**src/rtl/multicycle_control_fsm.sv**
```systemverilog
// Multicycle CPU control FSM: opcode decode, IF/ID/EXE/MEM/WB sequencing and datapath
// control, with a variable-latency memory handshake guarded by a saturating timeout.
module multicycle_control_fsm #(
  parameter int unsigned WIDTH_OPCODE = 4,
  parameter int unsigned MEM_TIMEOUT  = 15,
  parameter int unsigned WIDTH_TMO    = 4
) (
  input  logic                    clk,
  input  logic                    reset,
  input  logic [WIDTH_OPCODE-1:0] opcode,
  input  logic                    zero,
  input  logic                    mem_ready,
  output logic                    IR_Write,
  output logic                    MemToReg,
  output logic                    Mem_Read_not_Write,
  output logic                    Mem_Select,
  output logic [1:0]              PC_Source,
  output logic                    pc_write_enable,
  output logic                    alu_src_a,
  output logic [1:0]              alu_src_b,
  output logic [1:0]              ALUop,
  output logic                    RegWrite,
  output logic                    halted,
  output logic                    error,
  output logic [3:0]              state_dbg
);

  typedef enum logic [3:0] {
    S_RESET     = 4'd0,
    S_IF        = 4'd1,
    S_ID        = 4'd2,
    S_R_EXE     = 4'd3,
    S_LR_ADDR   = 4'd4,
    S_SR_ADDR   = 4'd5,
    S_BRANCH    = 4'd6,
    S_JUMP      = 4'd7,
    S_HALT      = 4'd8,
    S_MEM_READ  = 4'd9,
    S_MEM_WB    = 4'd10,
    S_MEM_STORE = 4'd11,
    S_ALU_WB    = 4'd12,
    S_ERROR     = 4'd13
  } state_t;

  // Opcodes are zero-extended, so any set upper bit fails every match and decodes to ERROR.
  localparam logic [WIDTH_OPCODE-1:0] OP_NOP  = WIDTH_OPCODE'(0);
  localparam logic [WIDTH_OPCODE-1:0] OP_ADD  = WIDTH_OPCODE'(1);
  localparam logic [WIDTH_OPCODE-1:0] OP_ADDI = WIDTH_OPCODE'(2);
  localparam logic [WIDTH_OPCODE-1:0] OP_LR   = WIDTH_OPCODE'(3);
  localparam logic [WIDTH_OPCODE-1:0] OP_SR   = WIDTH_OPCODE'(4);
  localparam logic [WIDTH_OPCODE-1:0] OP_BNEQ = WIDTH_OPCODE'(5);
  localparam logic [WIDTH_OPCODE-1:0] OP_LI   = WIDTH_OPCODE'(6);
  localparam logic [WIDTH_OPCODE-1:0] OP_SUB  = WIDTH_OPCODE'(7);
  localparam logic [WIDTH_OPCODE-1:0] OP_BEQ  = WIDTH_OPCODE'(8);
  localparam logic [WIDTH_OPCODE-1:0] OP_JMP  = WIDTH_OPCODE'(9);
  localparam logic [WIDTH_OPCODE-1:0] OP_HALT = WIDTH_OPCODE'(15);

  localparam logic [1:0] PCS_ALU    = 2'd0;
  localparam logic [1:0] PCS_ALUBUF = 2'd1;
  localparam logic [1:0] PCS_JUMP   = 2'd2;
  localparam logic [1:0] PCS_RESET  = 2'd3;

  localparam logic [1:0] SRCB_RT  = 2'd0;
  localparam logic [1:0] SRCB_ONE = 2'd1;
  localparam logic [1:0] SRCB_IMM = 2'd2;

  localparam logic [1:0] ALUOP_ADD = 2'd0;
  localparam logic [1:0] ALUOP_SUB = 2'd1;

  localparam logic [WIDTH_TMO-1:0] TMO_LAST = WIDTH_TMO'(MEM_TIMEOUT - 1);
  localparam logic [WIDTH_TMO-1:0] TMO_MAX  = '1;

  state_t               state;
  state_t               state_next;
  logic [WIDTH_TMO-1:0] tmo_cnt;
  logic                 in_wait;
  logic                 tmo_expired;
  logic                 op_reg_form;
  logic                 op_sub;
  logic                 branch_taken;

  assign in_wait      = (state == S_IF) || (state == S_MEM_READ) || (state == S_MEM_STORE);
  assign tmo_expired  = (tmo_cnt == TMO_LAST) && !mem_ready;
  assign op_reg_form  = (opcode == OP_ADD) || (opcode == OP_SUB);
  assign op_sub       = (opcode == OP_SUB);
  assign branch_taken = ((opcode == OP_BNEQ) && !zero) || ((opcode == OP_BEQ) && zero);
  assign state_dbg    = state;

  // State register and wait-state timeout counter (cleared on every state change).
  always_ff @(posedge clk or posedge reset) begin
    if (reset) begin
      state   <= S_RESET;
      tmo_cnt <= '0;
    end else begin
      state <= state_next;
      if (state_next != state) begin
        tmo_cnt <= '0;
      end else if (in_wait && !mem_ready && (tmo_cnt != TMO_MAX)) begin
        tmo_cnt <= tmo_cnt + WIDTH_TMO'(1);
      end
    end
  end

  // Next-state decode and datapath controls.
  always_comb begin
    state_next         = state;
    IR_Write           = 1'b0;
    MemToReg           = 1'b0;
    Mem_Read_not_Write = 1'b1;
    Mem_Select         = 1'b0;
    PC_Source          = PCS_ALU;
    pc_write_enable    = 1'b0;
    alu_src_a          = 1'b0;
    alu_src_b          = SRCB_RT;
    ALUop              = ALUOP_ADD;
    RegWrite           = 1'b0;
    halted             = 1'b0;
    error              = 1'b0;

    case (state)
      S_RESET: begin
        PC_Source       = PCS_RESET;
        pc_write_enable = 1'b1;
        state_next      = S_IF;
      end
      S_IF: begin
        alu_src_b = SRCB_ONE;
        if (mem_ready) begin
          IR_Write        = 1'b1;
          pc_write_enable = 1'b1;
          state_next      = S_ID;
        end else if (tmo_expired) begin
          state_next = S_ERROR;
        end
      end
      S_ID: begin
        // Branch target is computed here into the ALU buffer.
        alu_src_b = SRCB_IMM;
        case (opcode)
          OP_NOP:                          state_next = S_IF;
          OP_ADD, OP_ADDI, OP_LI, OP_SUB:  state_next = S_R_EXE;
          OP_LR:                           state_next = S_LR_ADDR;
          OP_SR:                           state_next = S_SR_ADDR;
          OP_BNEQ, OP_BEQ:                 state_next = S_BRANCH;
          OP_JMP:                          state_next = S_JUMP;
          OP_HALT:                         state_next = S_HALT;
          default:                         state_next = S_ERROR;
        endcase
      end
      S_R_EXE: begin
        alu_src_a  = 1'b1;
        alu_src_b  = op_reg_form ? SRCB_RT : SRCB_IMM;
        ALUop      = op_sub ? ALUOP_SUB : ALUOP_ADD;
        state_next = S_ALU_WB;
      end
      S_ALU_WB: begin
        RegWrite   = 1'b1;
        state_next = S_IF;
      end
      S_LR_ADDR: begin
        alu_src_a  = 1'b1;
        alu_src_b  = SRCB_IMM;
        state_next = S_MEM_READ;
      end
      S_SR_ADDR: begin
        alu_src_a  = 1'b1;
        alu_src_b  = SRCB_IMM;
        state_next = S_MEM_STORE;
      end
      S_MEM_READ: begin
        Mem_Select = 1'b1;
        if (mem_ready) begin
          state_next = S_MEM_WB;
        end else if (tmo_expired) begin
          state_next = S_ERROR;
        end
      end
      S_MEM_WB: begin
        Mem_Select = 1'b1;
        RegWrite   = 1'b1;
        MemToReg   = 1'b1;
        state_next = S_IF;
      end
      S_MEM_STORE: begin
        Mem_Select         = 1'b1;
        Mem_Read_not_Write = 1'b0;
        if (mem_ready) begin
          state_next = S_IF;
        end else if (tmo_expired) begin
          state_next = S_ERROR;
        end
      end
      S_BRANCH: begin
        alu_src_a  = 1'b1;
        ALUop      = ALUOP_SUB;
        if (branch_taken) begin
          pc_write_enable = 1'b1;
          PC_Source       = PCS_ALUBUF;
        end
        state_next = S_IF;
      end
      S_JUMP: begin
        PC_Source       = PCS_JUMP;
        pc_write_enable = 1'b1;
        state_next      = S_IF;
      end
      S_HALT: begin
        halted = 1'b1;
      end
      S_ERROR: begin
        error = 1'b1;
      end
      default: begin
        state_next = S_RESET;
      end
    endcase
  end

endmodule

```
**config.mk**
```make
export PLATFORM = ihp-sg13g2
export DESIGN_NAME = multicycle_control_fsm
export DESIGN_NICKNAME = d
export VERILOG_FILES = /design/src/rtl/multicycle_control_fsm.sv
export SDC_FILE = /design/constraint.sdc
export NUM_CORES = 1
export LEC_CHECK = 0
export BUFFER_PORTS_ARGS = -buffer_cell sg13g2_buf_2
export CORE_MARGIN = 17
export CORE_UTILIZATION = 40
export CTS_BUF_LIST = sg13g2_buf_16
export DETAILED_ROUTE_END_ITERATION = 12
export SYNTH_ARGS = -nofsm -noshare
export SYNTH_HDL_FRONTEND = slang
export SYNTH_SLANG_ARGS = --single-unit
```
**constraint.sdc**
```tcl
create_clock -name clk -period 2.45 [get_ports clk]
set_clock_uncertainty 0.15 [all_clocks]
set_input_delay 0.49 -clock clk [delete_from_list [all_inputs] [get_ports clk]]
set_output_delay 0.49 -clock clk [all_outputs]
set_load 0.05 [all_outputs]
```
**ihp-sg13g2_excerpts/config.mk**
```make
# Some lines of ihp-sg13g2/config.mk
# A value set with ?= is a default, which the design's own settings replace.
export DONT_USE_CELLS += \
sg13g2_lgcp_1 \
sg13g2_sighold \
sg13g2_slgcp_1 \
sg13g2_dfrbp_2
export IO_PLACER_V ?= Metal2
export IO_PLACER_H ?= Metal3
export CORE_MARGIN ?= 17.5
export PLACE_DENSITY ?= 0.65
export MIN_ROUTING_LAYER    ?= Metal2
export MAX_ROUTING_LAYER    ?= Metal5
```
**ihp-sg13g2_excerpts/tech.lef**
```lef
# Some lines of ihp-sg13g2/lef/sg13g2_tech.lef
LAYER Metal2
  TYPE ROUTING ;
  DIRECTION VERTICAL ;
  PITCH 0.48 ;
  WIDTH 0.20 ;
END Metal2
LAYER Metal3
  TYPE ROUTING ;
  DIRECTION HORIZONTAL ;
  PITCH 0.42 ;
  WIDTH 0.20 ;
END Metal3
LAYER Metal4
  TYPE ROUTING ;
  DIRECTION VERTICAL ;
  PITCH 0.48 ;
  WIDTH 0.20 ;
END Metal4
LAYER Metal5
  TYPE ROUTING ;
  DIRECTION HORIZONTAL ;
  PITCH 0.42 ;
  WIDTH 0.20 ;
END Metal5
# Some lines of ihp-sg13g2/lef/sg13g2_stdcell.lef
SITE CoreSite
  CLASS CORE ;
  SIZE 0.48 BY 3.78 ;
END CoreSite
```
**ihp-sg13g2_excerpts/setRC.tcl**
```tcl
# Some lines of ihp-sg13g2/setRC.tcl
# kohm/um and pF/um, for estimates until the routed wires are extracted.
set_layer_rc -layer Metal2 -resistance 2.53519E-03 -capacitance 1.69121E-04
set_layer_rc -layer Metal3 -resistance 1.54329E-03 -capacitance 1.82832E-04
set_layer_rc -layer Metal4 -resistance 6.31424E-04 -capacitance 1.66454E-04
set_layer_rc -layer Metal5 -resistance 6.84051E-04 -capacitance 8.57431E-05
set_wire_rc -signal -resistance 2.07259E-03 -capacitance 1.73072E-04
set_wire_rc -clock -resistance 2.48603E-03 -capacitance 1.44812E-04
```
**ihp-sg13g2_excerpts/cells.lib**
```liberty
/* Excerpt of the cell library that the flow read, with its values unchanged. It holds, for a
   selection of cell families, the type with the most total area after synthesis (run 1). It also
   covers part of the worst setup path after layout (run 1). Some of that path's arcs have their
   delay table, in full. Everything else is left out. */
/* ihp-sg13g2/lib/sg13g2_stdcell_typ_1p20V_25C.lib */
library (sg13g2_stdcell_typ_1p20V_25C) {
  delay_model : table_lookup;
  capacitive_load_unit (1,pf);
  leakage_power_unit : "1pW";
  time_unit : "1ns";
  voltage_unit : "1V";
  nom_temperature : 25;
  nom_voltage : 1.2;
  operating_conditions (sg13g2_stdcell_typ_1p20V_25C) {
    process : 1;
    temperature : 25;
    voltage : 1.2;
  }
  lu_table_template (TIMING_DELAY_7x7ds1) {
    variable_1 : input_net_transition;
    variable_2 : total_output_net_capacitance;
  }
  cell (sg13g2_a21oi_1) {
    area : 9.072;
    cell_leakage_power : 114.477;
    pin (Y) {
      direction : "output";
      function : "!((A1*A2)+B1)";
      timing () {
        related_pin : "A2";
        timing_sense : negative_unate;
        timing_type : combinational;
        cell_rise (TIMING_DELAY_7x7ds1) {
          index_1 ("0.0186, 0.0966, 0.174, 0.3294, 0.6408, 1.263, 2.5074");
          index_2 ("0.001, 0.0234, 0.039, 0.0648, 0.108, 0.18, 0.3");
          values ( \
            "0.0549455, 0.186451, 0.276798, 0.42621, 0.675843, 1.09195, 1.7847", \
            "0.0831245, 0.219637, 0.310125, 0.459486, 0.709508, 1.12567, 1.81979", \
            "0.100136, 0.247476, 0.338835, 0.488364, 0.738427, 1.15533, 1.84734", \
            "0.12236, 0.296557, 0.393826, 0.546295, 0.796906, 1.21322, 1.90683", \
            "0.149599, 0.375366, 0.487611, 0.654506, 0.914106, 1.33362, 2.02739", \
            "0.180584, 0.486707, 0.627909, 0.826543, 1.11728, 1.56075, 2.26428", \
            "0.221985, 0.635455, 0.826465, 1.08257, 1.43728, 1.94731, 2.70578" \
          );
        }
      }
    }
    pin (A1) {
      direction : "input";
      capacitance : 0.00301392;
    }
    pin (A2) {
      direction : "input";
      capacitance : 0.00304949;
    }
    pin (B1) {
      direction : "input";
      capacitance : 0.00287829;
    }
  }
  cell (sg13g2_and4_1) {
    area : 14.5152;
    cell_leakage_power : 151.909;
    pin (X) {
      direction : "output";
      function : "(A*B*C*D)";
    }
    pin (A) {
      direction : "input";
      capacitance : 0.00236977;
    }
    pin (B) {
      direction : "input";
      capacitance : 0.00249579;
    }
    pin (C) {
      direction : "input";
      capacitance : 0.00249119;
    }
    pin (D) {
      direction : "input";
      capacitance : 0.00249915;
    }
  }
  cell (sg13g2_dfrbpq_1) {
    area : 48.9888;
    cell_leakage_power : 510.516;
    pin (Q) {
      direction : "output";
      function : "IQ";
    }
    pin (CLK) {
      direction : "input";
      capacitance : 0.00276968;
    }
    pin (D) {
      direction : "input";
      capacitance : 0.00141962;
    }
    pin (RESET_B) {
      direction : "input";
      capacitance : 0.00508666;
    }
    ff (IQ,IQN) {
      clear : "RESET_B'";
      clocked_on : "CLK";
      next_state : "D";
    }
  }
  cell (sg13g2_nand2b_1) {
    area : 9.072;
    cell_leakage_power : 128.618;
    pin (Y) {
      direction : "output";
      function : "!(!A_N*B)";
    }
    pin (A_N) {
      direction : "input";
      capacitance : 0.00224218;
    }
    pin (B) {
      direction : "input";
      capacitance : 0.00302537;
    }
  }
  cell (sg13g2_nand3b_1) {
    area : 12.7008;
    pin (Y) {
      direction : "output";
      function : "!(!A_N*B*C)";
      timing () {
        related_pin : "A_N";
        timing_sense : positive_unate;
        timing_type : combinational;
        cell_fall (TIMING_DELAY_7x7ds1) {
          index_1 ("0.0186, 0.0966, 0.174, 0.3294, 0.6408, 1.263, 2.5074");
          index_2 ("0.001, 0.0234, 0.039, 0.0648, 0.108, 0.18, 0.3");
          values ( \
            "0.0761481, 0.214057, 0.307378, 0.461502, 0.71923, 1.14883, 1.86472", \
            "0.107709, 0.245637, 0.339225, 0.493611, 0.751407, 1.18122, 1.89755", \
            "0.127132, 0.265134, 0.35891, 0.513288, 0.772956, 1.2013, 1.91731", \
            "0.155041, 0.292877, 0.386609, 0.541097, 0.799201, 1.22905, 1.94541", \
            "0.192686, 0.330485, 0.424028, 0.578499, 0.836764, 1.26663, 1.98261", \
            "0.239366, 0.381156, 0.473999, 0.627672, 0.88559, 1.31557, 2.03175", \
            "0.293573, 0.447047, 0.540555, 0.693723, 0.950757, 1.38022, 2.09688" \
          );
        }
      }
    }
    pin (A_N) {
      direction : "input";
      capacitance : 0.00222256;
    }
    pin (B) {
      direction : "input";
      capacitance : 0.00297309;
    }
    pin (C) {
      direction : "input";
      capacitance : 0.00298984;
    }
  }
  cell (sg13g2_nor2_1) {
    area : 7.2576;
    cell_leakage_power : 82.9235;
    pin (Y) {
      direction : "output";
      function : "!(A+B)";
    }
    pin (A) {
      direction : "input";
      capacitance : 0.00304068;
    }
    pin (B) {
      direction : "input";
      capacitance : 0.00291906;
    }
  }
}
```
---- Yosys cells after proc, flatten, opt, wreduce, memory -nomap -nowiden ----
Memories as Yosys holds them, arrays and structs flattened.
Index checks and enable logic that the tools add are counted.
word-level totals
  flip-flop bits (word level) ............. 8
  memory bits (read-only) ................. 64
  output and inout port bits .............. 19
  word-level logic and storage cells ...... 68
  memories kept ........................... 1
memories
  name             depth  width  rd ports  clocked after Yosys merged registers in  wr ports  RTL line  RTL
  (no name shown)  16     4      1         0                                        0         139       case (opcode)
cells by class
  add/subtract/negate cells ............... 1
  eq/ne operators ......................... 20
  muxes and demuxes ....................... 24
  reduce and logical (&&, ||, !) cells .... 20
operators by type and width
  cell                                           number
  one-hot mux 4 bit (9 select lines)             1
  == test 4 bit, second input constant           8
  == test 4 x 3 -> 1 bit, second input constant  6
  2-to-1 mux 4 bit                               6
  2-to-1 mux 1 bit                               12
  one-hot mux 2 bit (3 select lines)             2
  == test 4 x 1 -> 1 bit, second input constant  2
  == test 4 x 2 -> 1 bit, second input constant  2
  OR reduction 2 bit                             3
  OR reduction 3 bit                             2
  logical AND 1 bit                              5
  OR reduction 5 bit                             1
  adder 4 x 1 -> 4 bit, second input constant    1
  zero test 4 bit                                1
  logical OR 1 bit                               4
  inequality test 4 bit                          1
  inequality test 4 bit, second input constant   1
  OR reduction 4 bit                             1
  one-hot mux 1 bit (3 select lines)             1
  zero test 1 bit                                2
  2-to-1 mux 2 bit                               1
  one-hot mux 1 bit (2 select lines)             1
  nonzero test 2 bit                             1

---- Depth between registers and ports, before layout ----
Gate-level depths: netlist (run 1).
  depth in word-level cells ............... 7
  depth in mapped cells ................... 6
  depth with buffers taken out ............ 5

---- Worst setup path after synthesis (run 1) ----
OpenSTA, ideal clock, no wires.
  path kind ............................... input-to-output
  from .................................... input port opcode[2]
  to ...................................... output port PC_Source[0]
  arrival ................................. 1.448 ns
  required time ........................... 1.810 ns
  setup slack ............................. 0.362 ns
  stages on the path ...................... 6
  path buffers ............................ 1
  path through ............................ buf_8 > nand3b_1 > or2_1 > a21oi_1 > a21oi_1 > nor3_1
on the way
  longest elaborated chain between the ends .. 5
  elaborated cells between the ends (all ways) .. 7
ends and longest elaborated chain
  what                                                            RTL line  RTL
  start, declared                                                 10        input logic [WIDTH_OPCODE-1:0] opcode,
  == test 4 x 3 -> 1 bit / == test 4 bit (equally long branches)  86        assign branch_taken = ((opcode == OP_BNEQ) && !zero) || ((opcode == OP_BEQ) && zero);
  logical AND 1 bit                                               86
  logical OR 1 bit *                                              86
  2-to-1 mux 1 bit *                                              196       if (branch_taken) begin
  one-hot mux 2 bit (3 select lines) *                            120       case (state)
  end, declared                                                   17        output logic [1:0] PC_Source,
Every way passes the cells marked *; elsewhere a longest branch is shown, timed or not.

---- Final worst setup path (run 1) ----
  from .................................... input port opcode[3]
  to ...................................... output port PC_Source[0]
The elaborated chain is that of the path after synthesis.

---- Use of the excerpt's cells after synthesis (run 1) ----
cells by type
  cell type         number  area (um^2)
  dfrbpq_1          8       391.9
  nor2_1            16      116.1
  a21oi_1           12      108.9
  nand2b_1          10      90.7
  and4_1            5       72.6
  nand3b_1          4       50.8
  other types (21)  72      709.4
  all cells         127     1540.4

---- Worst setup path after layout (run 1), arc by arc ----
With extracted wires. A load is pins plus wire; the timer also models wire resistance, so a delay can differ from the table's value at that load.
start of the path
  path kind ............................... input-to-output
  input arrival ........................... 0.4900 ns
arcs
  cell type  pins      transitions   input wire delay (ns)  input slew (ns)  fanout  load capacitance (pF)  arc delay (ns)
  buf_2      A -> X    fall -> fall  0.0000                 0.0001           8       0.0322                 0.0938
  nand3b_1   A_N -> Y  fall -> fall  0.0004                 0.0606           3       0.0114                 0.1568
  or2_1      B -> X    fall -> fall  0.0001                 0.1184           1       0.0038                 0.1327
  a21oi_1    A2 -> Y   fall -> rise  0.0000                 0.0320           2       0.0104                 0.1150
  a21oi_1    A2 -> Y   rise -> fall  0.0001                 0.1130           1       0.0044                 0.0926
  nor3_1     C -> Y    fall -> rise  0.0000                 0.0672           1       0.0034                 0.0921
  buf_2      A -> X    rise -> rise  0.0000                 0.0872           1       0.0519                 0.1668
at the end point
  arrival ................................. 1.3410 ns
  required time ........................... 1.8100 ns
  setup slack ............................. 0.4690 ns

==> summary.md, run 1 <==
| Metric | Value |
|---|---|
| Final Hold Viols | 0 |
| Syn avg cell area | roughly 12 um^2 |
| Die H | about 96 um |
| Outcome | completed |
| TritonCTS Buffers | 3 |
| Crit-path max cell delay | 0.17 ns |
| Slew Viols, Final | 0 |
| Maximum clock insertion buffer count | 2 |
| Xor/xnor share of the synthesized area | under 10% |
| Worst slack at placement | between 0.4 and 0.5 ns |
| # Taps | 0 |
| Final Cycle Share | between 80% and 90% |
| Yosys cell types | 27 |
| Mux cell area share after synthesis | under 10% |
| First-pass GRT wire length | 5500 um |
| Worst-Margin Slew | between 0.2 and 0.25 ns |
| Via density | roughly 6 |
| IR drop worst, VDD | ~12,000 uV |
| Initial Util | 44.22% |
| Max-fanout violation count | 0 |
| Setup TNS | 0 ns |
| Final Core Density | between 50% and 60% |
| Routability cong. | 0.5097 |
| Leakage power total | ~110 nW |
| Final Critical Period | between 1.5 and 2 ns |
| Fmax | approximately 500 MHz |
| DR pass1 iterations | 4 |
| Clock sinks | 8 |
| Cell area after synthesis | roughly 1500 um^2 |
| Origin of the critical flop-to-flop path | state_dbg[3]$_DFF_PP0_ |
| DR WL/cell | 21.35 um |
| Final setup fails | 0 |
| Root Buffer | buf_16 |
| Critical Path RT | roughly 1.8 ns |
| Post-CTS Setup Repair Bufs | 0 |
| DR vias | just under 1,000 |
| Reg2reg path depth | 7 |
| Logic depth of the worst path, buffers included | 7 |
| RSZ-0062 raised after global routing | false |
| Num rows | 15 |
| P per Cell Area | roughly 570 nW/um^2 |
| Buffers and inverters on the worst path | 2 |
| Worst reg2reg setup slack | a little over 0.8 ns |
| IO Port Bufs | 25 |
| Core area | approximately 3500 um^2 |
| Sequential area share after synthesis | about 25% |
| Pin count of the biggest net entering global routing | 9 |
| Crit path kind | in -> out |
| Max cap viols | 0 |
| CTS resizes | 0 |
| Critical Path Slowest Stage Cell | buf_2 |
| N_diodes | 0 |
| Most common cell after layout, fill and taps aside | buf_2 |
| Placed Cells | 155 |
| Hold Path Class | reg -> reg |
| Crit-path max FO | 8 |
| Die area | roughly 9200 um^2 |
| Most frequent cells in the layout | 25 x buf_2, 16 x nor2_1, 12 x a21oi_1 |
| Non-filler cells, final | between 150 and 200 |
| Tot GR Track Use | under 10% |
| CP arrival | 1.34 ns |
| Syn nets | between 100 and 150 |
| Yosys reg bits | 8 |
| Layout Nets | between 150 and 200 |
| Clk slew on worst S/H paths | around 0.020 ns |
| Area growth, synth to finish | 22.61% |
| Yosys warns | 1 |
| Simple-gate portion of the synthesized area | 43.70% |
| WL final | 3373 um |
| Startpoint Class | input port |
| Horiz. Die Dim | 96.06 um |
| Initial antenna violation count | 0 |
| Setup ws final | 0.4690 ns |
| Worst setup path start | opcode[3] |
| Delay-heaviest family, CP | simple AND/OR/NAND/NOR gates |
| DR DRC count | 0 |
| Critical path, cell by cell | buf_2, nand3b_1, or2_1, a21oi_1, a21oi_1, nor3_1, buf_2 |
| Iter 0 DRT Violations | between 100 and 150 |
| CP endpoint | PC_Source[0] |
| Worst Setup End Kind | output port |
| Compound-Gate Fraction of Synth Area | 17.07% |
| HPWL after DPL | ~2800 um |
| Ratio of cells with drive above 1 in the final layout | between 10% and 20% |
| R2r endpoint | tmo_cnt[1]$_DFFE_PP0P_ |
| Post-synth top flop | dfrbpq_1 |
| Clk Latency, worst-skew pair | 0.12 ns |
| I/O Pins | 27 |
| Largest family of logic cells by synthesized area | simple AND/OR/NAND/NOR gates |
| Relative slew slack | approximately nine tenths |
| H-tree Lvls | 1 |
| GR Overflow Total | 0 |
| Vias in the first global route | roughly 940 |
| Cell count after synthesis | between 100 and 150 |
| Fin Hold WS | between 0.2 and 0.3 ns |
| Antenna viol nets, final | 0 |
| CTS tree | done |
| Number of hold buffers added after cts | 0 |
## final cells by class
| class | count | area [um^2] |
|---|---|---|
| Clock buffer | 3 | 136.1 |
| Inverter | 8 | 45.36 |
| Multi-Input combinational cell | 104 | 1016 |
| Fill cell | 215 | 1595 |
| Timing Repair Buffer | 34 | 292.1 |
| Tie cell | 1 | 7.258 |
| Sequential cell | 8 | 391.9 |
## metal layers
| metal | part of all wire [%] | routed length [um] | GRT usage (%) |
|---|---|---|---|
| Metal4 | 2.8 | 94 | 0 |
| Metal2 | 51 | 1715 | 13.36 |
| Metal5 | 0 | 0 | 0 |
| Metal3 | 46 | 1563 | 8.070 |
## sequential cells by signal (all words and copies together) (netlist names)
signal and count:
state_dbg 4, tmo_cnt 4
## per-stage QoR
stage                     cell area, um^2  total power, mW
after detailed placement             1753           0.8548
after floorplan                      1540           0.7061
after CTS                            1889            1.078
after global placement               1753           0.8544
final                                1889            1.074
after global routing                 1889            1.139
## synth_stat cells (all sizes together), types with 3 or more instances
library cell | instances | area (um^2)
nand2 | 10 | 72.58
buf | 6 | 79.83
xnor2 | 3 | 43.55
and2 | 4 | 36.29
nor4 | 3 | 32.66
o21ai | 7 | 63.50
nand3b | 4 | 50.80
and4 | 5 | 72.58
a221oi | 3 | 43.55
nand2b | 10 | 90.72
nor2b | 4 | 36.29
dfrbpq | 8 | 391.9
inv | 8 | 45.36
or2 | 5 | 45.36
nor3 | 3 | 27.22
nor2 | 16 | 116.1
nand3 | 5 | 45.36
a21oi | 12 | 108.9
## worst register-to-register path: stages (launching register included)
cell and delay [ns]:
dfrbpq_1 0.20, buf_1 0.16, buf_1 0.19, nor2_1 0.09
a221oi_1 0.23, nand3_1 0.13, o21ai_1 0.19, and4_1 0.18
## where the power goes
group	switching [mW]	total, mW	internal, mW
combinational	0.411	0.597	0.187
sequential	0.0280	0.257	0.229
clock	0.0413	0.219	0.178
## cell families after synthesis
logic type	Yosys count
AOI/OAI and AO/OA	26
buffers and inverters	14
muxes	2
DFF	8
other	1
and+or+nand+nor	73
xor gates and xnor gates	3
## worst min path at each step
stage | to | slack [ns] | startpoint | cells after the start
after detailed placement | tmo_cnt[3]$_DFFE_PP0P_ | 0.25 | tmo_cnt[3]$_DFFE_PP0P_ | 2
after floorplan | tmo_cnt[3]$_DFFE_PP0P_ | 0.22 | tmo_cnt[3]$_DFFE_PP0P_ | 2
final | tmo_cnt[3]$_DFFE_PP0P_ | 0.25 | tmo_cnt[3]$_DFFE_PP0P_ | 2
after CTS | tmo_cnt[3]$_DFFE_PP0P_ | 0.26 | tmo_cnt[3]$_DFFE_PP0P_ | 2
after global placement | tmo_cnt[3]$_DFFE_PP0P_ | 0.24 | tmo_cnt[3]$_DFFE_PP0P_ | 2
after global routing | tmo_cnt[3]$_DFFE_PP0P_ | 0.27 | tmo_cnt[3]$_DFFE_PP0P_ | 2
Power figures use the tool's default switching activity.
==> run 2, diff against run 1 <==
Settings changed: ABC_AREA from default to 1, CORE_AREA from default to 17 17 80 83, CORE_MARGIN 17 to default, CORE_UTILIZATION 40 to default, DIE_AREA from default to 0 0 97 100.
Clock period 2.45 ns to 2.04 ns, I/O delays scaled along.
==> summary.md, run 2 <==
| Metric | Value |
|---|---|
| Vias in the first global route | 931 |
| Largest area contributor in the netlist | dfrbpq_1 |
| Horiz. Die Dim | between 90 and 100 um |
| Hold Crit Depth | 3 |
| First-pass GRT wire length | roughly 5300 um |
| Area growth, synth to finish | 24.88% |
| Critical Path RT | 1.48 ns |
| Hold Path Class | reg -> reg |
| CTS tree | done |
| Root Buffer | buf_16 |
| # fillers | 267 |
| N_diodes | 0 |
| Cell area after synthesis | approximately 1500 um^2 |
| Busiest grt layer | Metal2 |
| Area contributors post-synth | dfrbpq_1 27%, nand2_1 15%, nand3_1 9.3% |
| DR WL/cell | ~19 um |
| DR vias | 885 |
| GR Overflow Total | 0 |
| Final Critical Period | between 1.5 and 2 ns |
| WL final | roughly 3100 um |
| Syn avg cell area | roughly 11 um^2 |
| DR DRC count | 0 |
| # Taps | 0 |
| Yosys cell types | 24 |
| Clock sinks | 8 |
| Post-CTS Setup Repair Bufs | 0 |
| Fmax | around 580 MHz |
| Reg2reg path depth | 11 |
| Iter 0 DRT Violations | 43 |
| Antenna viol nets, final | 0 |
| Yosys warns | 1 |
| Most common cell after layout, fill and taps aside | nand2_1 |
| IR drop worst, VDD | 7235 uV |
| Final Hold Viols | 0 |
| I/O Pins | 27 |
| HPWL after DPL | between 2000 and 3000 um |
| IO Port Bufs | 25 |
| Count leader, synth | nand2_1 |
| Tot GR Track Use | under 10% |
| Fin Hold WS | approximately 0.24 ns |
| Crit path kind | in -> out |
| Setup TNS | 0 ns |
| Relative slew slack | between 90% and 100% |
| Worst-Margin Slew | about 0.22 ns |
| Startpoint Class | input port |
| Commonest cells in the synthesized netlist | 31 x nand2_1, 21 x inv_1, 16 x nor2_1 |
| Max-fanout violation count | 0 |
| Ratio of cells with drive above 1 in the final layout | between 20 and 30% |
| TritonCTS Buffers | 3 |
| Initial antenna violation count | 0 |
| Max cap viols | 0 |
| Die H | 100 um |
| Maximum clock insertion buffer count | 2 |
| Cell count after synthesis | around 140 |
| GR Util Metal3 | 7.140% |
| Slew Viols, Final | 0 |
| Sequential area share after synthesis | between 20% and 30% |
| Worst Setup End Kind | output port |
| Most frequent cells in the layout | 31 x nand2_1, 25 x buf_2, 21 x inv_1 |
| DR pass1 iterations | 4 |
| GR Util Metal2 | between 10 and 15% |
| Via density | ~5.4 |
| Die area | 9700 um^2 |
| Final Cycle Share | about 84% |
| Leakage power total | around 130 nW |
| Layout Nets | 175 |
| Outcome | completed |
| Number of hold buffers added after cts | 0 |
| Clk Latency, worst-skew pair | between 0.1 and 0.15 ns |
| CP arrival | 1.15 ns |
| Metal4 usage in global routing | 0% |
| Post-synth top flop | dfrbpq_1 |
| Yosys reg bits | 8 |
| Initial Util | around two fifths |
| Syn nets | roughly 150 |
| Core area | approximately 3800 um^2 |
| Num rows | 16 |
| Sequential Area | 391.9 um^2 |
| Clk slew on worst S/H paths | 0.02 ns |
| Multi-input gate area | approximately 900 um^2 |
| P per Cell Area | approximately 750 nW/um^2 |
| Top-area cell type share of the netlist area | 26.87% |
| H-tree Lvls | 1 |
| RSZ-0062 raised after global routing | false |
| Final setup fails | 0 |
| Routability cong. | 0.4909 |
| CTS resizes | 0 |
| Pin count of the biggest net entering global routing | 9 |
| Crit-path max FO | 5 |
==> run 2: cell families after synthesis <==
kind of cell              count (synthesis)  share of synthesized area (%)
and+or+nand+nor                          90                          53.36
buffers and inverters                    26                          10.82
AOI/OAI and AO/OA                        11                          7.463
xor gates and xnor gates                  1                         0.9950
DFF                                       8                          26.87
other                                     1                         0.4975
==> run 2: through the flow <==
stage / util (%) / cell area [um^2] / worst slack, ns / instances / power (mW)
after CTS: 48.27 / 1822 / 0.3443 / 165 / 1.378
final: 48.27 / 1822 / 0.3277 / 165 / 1.369
after detailed placement: 44.66 / 1686 / 0.3480 / 162 / 1.110
after floorplan: - / 1459 / 0.1758 / 137 / 0.9038
after global placement: 44.66 / 1686 / 0.3785 / 162 / 1.104
after global routing: 48.27 / 1822 / 0.2442 / 165 / 1.454
==> run 2: area by class of cell <==
class	count	share of cell area, %
multi-input combinational	102	49.50
clock buffer	3	7.470
timing repair buffer	26	12.85
sequential	8	21.51
inverter	25	8.267
tie	1	0.3984
==> run 2: final timing paths <==
kind	start	endpoint	slack (ns)
setup / recovery	opcode[2]	PC_Source[0]	0.33
hold / removal	tmo_cnt[3]$_DFFE_PP0P_	tmo_cnt[0]$_DFFE_PP0P_	0.24
setup reg to reg	state_dbg[2]$_DFF_PP0_	tmo_cnt[2]$_DFFE_PP0P_	0.70
hold reg to reg	tmo_cnt[3]$_DFFE_PP0P_	tmo_cnt[0]$_DFFE_PP0P_	0.24
max in group asynchronous	reset	state_dbg[1]$_DFF_PP0_	1.19
min in group asynchronous	reset	tmo_cnt[2]$_DFFE_PP0P_	0.53
==> run 2: worst max-delay path: stages <==
cell,delay [ns]
buf_2,0.07
inv_1,0.07
nor2_1,0.10
nand3_1,0.11
a21oi_1,0.09
o21ai_1,0.09
nand2_1,0.06
buf_2,0.15
==> run 2: routing by layer <==
layer,vias up,routed length (um)
Metal5,-,0
Metal4,0,59
Metal3,11,1324
Metal2,382,1744
Metal1,492,-
==> run 2: power by group <==
part	total [mW]	internal (mW)	switching, mW
clock network	0.264	0.213	0.0508
logic	0.766	0.221	0.545
registers	0.338	0.285	0.0530
total	1.37	0.719	0.649
==> run 3, diff against run 2 <==
Settings changed: ABC_AREA 1 to 0, CORE_AREA 17 17 80 83 to default, CORE_MARGIN from default to 17, CORE_UTILIZATION from default to 40, DIE_AREA 0 0 97 100 to default, PLACE_DENSITY from default to 0.65.
Clock period 2.04 ns to 1.4 ns, I/O delays scaled along.
==> summary.md, run 3 (synthesis gave the netlist of run 1 again) <==
| Metric | Value |
|---|---|
| Hold Crit Depth | 2 |
| Antenna viol nets, final | 0 |
| Slew Viols, Final | 0 |
| Delay-heaviest family, CP | simple AND/OR/NAND/NOR gates |
| Final setup fails | 1 |
| R2r endpoint | tmo_cnt[2]$_DFFE_PP0P_ |
| I/O Pins | 27 |
| Area growth, synth to finish | 48.06% |
| Maximum clock insertion buffer count | 2 |
| Relative slew slack | 91.76% |
| DR vias | roughly 1,000 |
| Die H | 96.06 um |
| Clk Latency, worst-skew pair | approximately 0.12 ns |
| GR Util Metal3 | under 10% |
| N_diodes | 0 |
| Root Buffer | buf_16 |
| Cell Int Power | about 1.2 mW |
| HPWL after DPL | roughly 3000 um |
| DR pass1 iterations | 4 |
| DR WL/cell | 22.80 um |
| Most frequent cells in the layout | 24 x buf_2, 17 x buf_1, 11 x nor2_1 |
| TritonCTS Buffers | 3 |
| CP dominant cell by count | a21oi_2 |
| Layout Nets | between 150 and 200 |
| Final Hold Viols | 0 |
| Final Cycle Share | 100.9% |
| Tot GR Track Use | under 10% |
| Final Critical Period | 1.413 ns |
| Crit-path max FO | 3 |
| Crit path kind | in -> out |
| Origin of the critical flop-to-flop path | state_dbg[0]$_DFF_PP0_ |
| Worst reg2reg setup slack | approximately 0.070 ns |
| Leakage power total | about 95 nW |
| CP arrival | roughly 0.98 ns |
| Initial antenna violation count | 0 |
| GR Overflow Total | 0 |
| Setup TNS | -0.01310 ns |
| GR Util Metal2 | around 18% |
| Worst Setup End Kind | output port |
| Total power | between 2 and 2.5 mW |
| Hold Startpoint | tmo_cnt[3]$_DFFE_PP0P_ |
| RSZ-0062 raised after global routing | true |
| NetSw | ~0.95 mW |
| Worst slack at placement | -0.06984 ns |
| Core area | about 3500 um^2 |
| Horiz. Die Dim | roughly 96 um |
| Sequential share of power | 22.4% |
| Hold Path Sink | tmo_cnt[3]$_DFFE_PP0P_ |
| H-tree Lvls | 1 |
| Critical Path RT | just under 1 ns |
| Pin count of the biggest net entering global routing | 9 |
| Ratio of cells with drive above 1 in the final layout | approximately a third |
| Most common cell after layout, fill and taps aside | buf_2 |
| First-pass GRT wire length | between 6000 and 7000 um |
| Reg2reg path depth | 6 |
| Max-fanout violation count | 0 |
| DR DRC count | 0 |
| Clock sinks | 8 |
| Failing checks | setup timing |
| WL final | between 4000 and 5000 um |
| Worst-Margin Slew | 0.2065 ns |
| Metal4 usage in global routing | 0% |
| P per Cell Area | around 960 nW/um^2 |
| Vias in the first global route | ~970 |
| Via density | 5.960 |
| Worst setup path start | opcode[0] |
| Routability cong. | a little over 0.5 |
| CTS tree | done |
| Switching Share | approximately 44% |
| Startpoint Class | input port |
| Outcome | finished with violations |
| Crit-path max cell delay | approximately 0.13 ns |
| Setup ws final | -0.01310 ns |
| Comb pwr share | 59.5% |
| Buffers and inverters on the worst path | 2 |
| Max cap viols | 0 |
| Critical Path Slowest Stage Cell | nand3b_1 |
| Post-route design area | 2281 um^2 |
| Fmax | around 710 MHz |
| Clock power frac | between 10% and 20% |
| # Taps | 0 |
| Critical path, cell by cell | buf_16, nand2b_1, nand3b_1, a21oi_2, a21oi_2, nor3_2, buf_8 |
| Placed Area | approximately 1900 um^2 |
| Hold Path Class | reg -> reg |
| Busiest grt layer | Metal2 |
| IO Port Bufs | 25 |
| IR drop worst, VDD | 5569 uV |
| Initial Util | 44.22% |
| Clk slew on worst S/H paths | approximately 0.02 ns |
| Iter 0 DRT Violations | approximately 140 |
| Die area | 9227 um^2 |
| Num rows | 15 |
==> run 3: cell types whose count changed in the layout (fill, tap and decap cells not counted), moves of 5 or more <==
cell      before  now
buf_1          1   17
inv_1         21    6
or2_1          0    5
nand2_1       31   10
nand3_1       15    5
nand2_2        7    0
and4_1         0    5
buf_8          0    8
nand2b_1       2   10
nor2_1        16   11
==> run 3: worst max-delay path by stage <==
stage          cells past startpoint           end  slack, ns
2_1_floorplan                      6  PC_Source[0]      -0.06
3_3_place_gp                       7  PC_Source[0]      -0.05
3_5_place_dp                       7  PC_Source[0]      -0.07
4_1_cts                            7  PC_Source[0]      -0.02
5_1_grt                            7  PC_Source[0]      -0.05
6_report                           7  PC_Source[0]      -0.01
==> run 3: stage by stage <==
step | hold WS [ns] | util [%] | std cells
after floorplan | 0.2175 | - | 127
after global placement | 0.2450 | 54.22 | 166
after detailed placement | 0.2519 | 54.22 | 166
after CTS | 0.2574 | 59.64 | 170
after global routing | 0.2765 | 65.47 | 176
final | 0.2510 | 65.47 | 176
==> run 3: cell type report <==
type	count	area, um^2
fill	177	1203
multi-input combinational	104	1090
timing repair buffer	51	589.7
sequential	8	399.2
clock buffer	3	136.1
inverter	8	52.62
tie	1	7.258
clock inverter	1	5.443
==> run 3: per-layer routing <==
| metal | vias up | wire length (um) |
|---|---|---|
| Metal4 | 0 | 118 |
| Metal2 | 474 | 2294 |
| Metal3 | 29 | 1599 |
| Metal5 | - | 0 |
| Metal1 | 546 | - |
==> run 3: worst min-delay path, stage by stage (launching register included) <==
cell	delay, ns
dfrbpq_1	0.19
nand2b_1	0.09
and4_1	0.09
==> run 3: power by group through the flow <==
stage / clock, mW / combinational [mW] / sequential, mW
final: 0.394 / 1.30 / 0.490
after global routing: 0.411 / 1.40 / 0.500
after CTS: 0.395 / 1.17 / 0.493
after detailed placement: 0 / 1.12 / 0.488
after global placement: 0 / 1.10 / 0.488
after floorplan: 0 / 0.737 / 0.532
==> run 3: repair_timing <==
item                                   CTS  global route
endpoints found under the hold margin    0             0
pin swaps                                0            15
setup buffers                            0             6
setup endpoints to repair                8            14
gates resized for setup                  9            20
hold buffers                             0             0
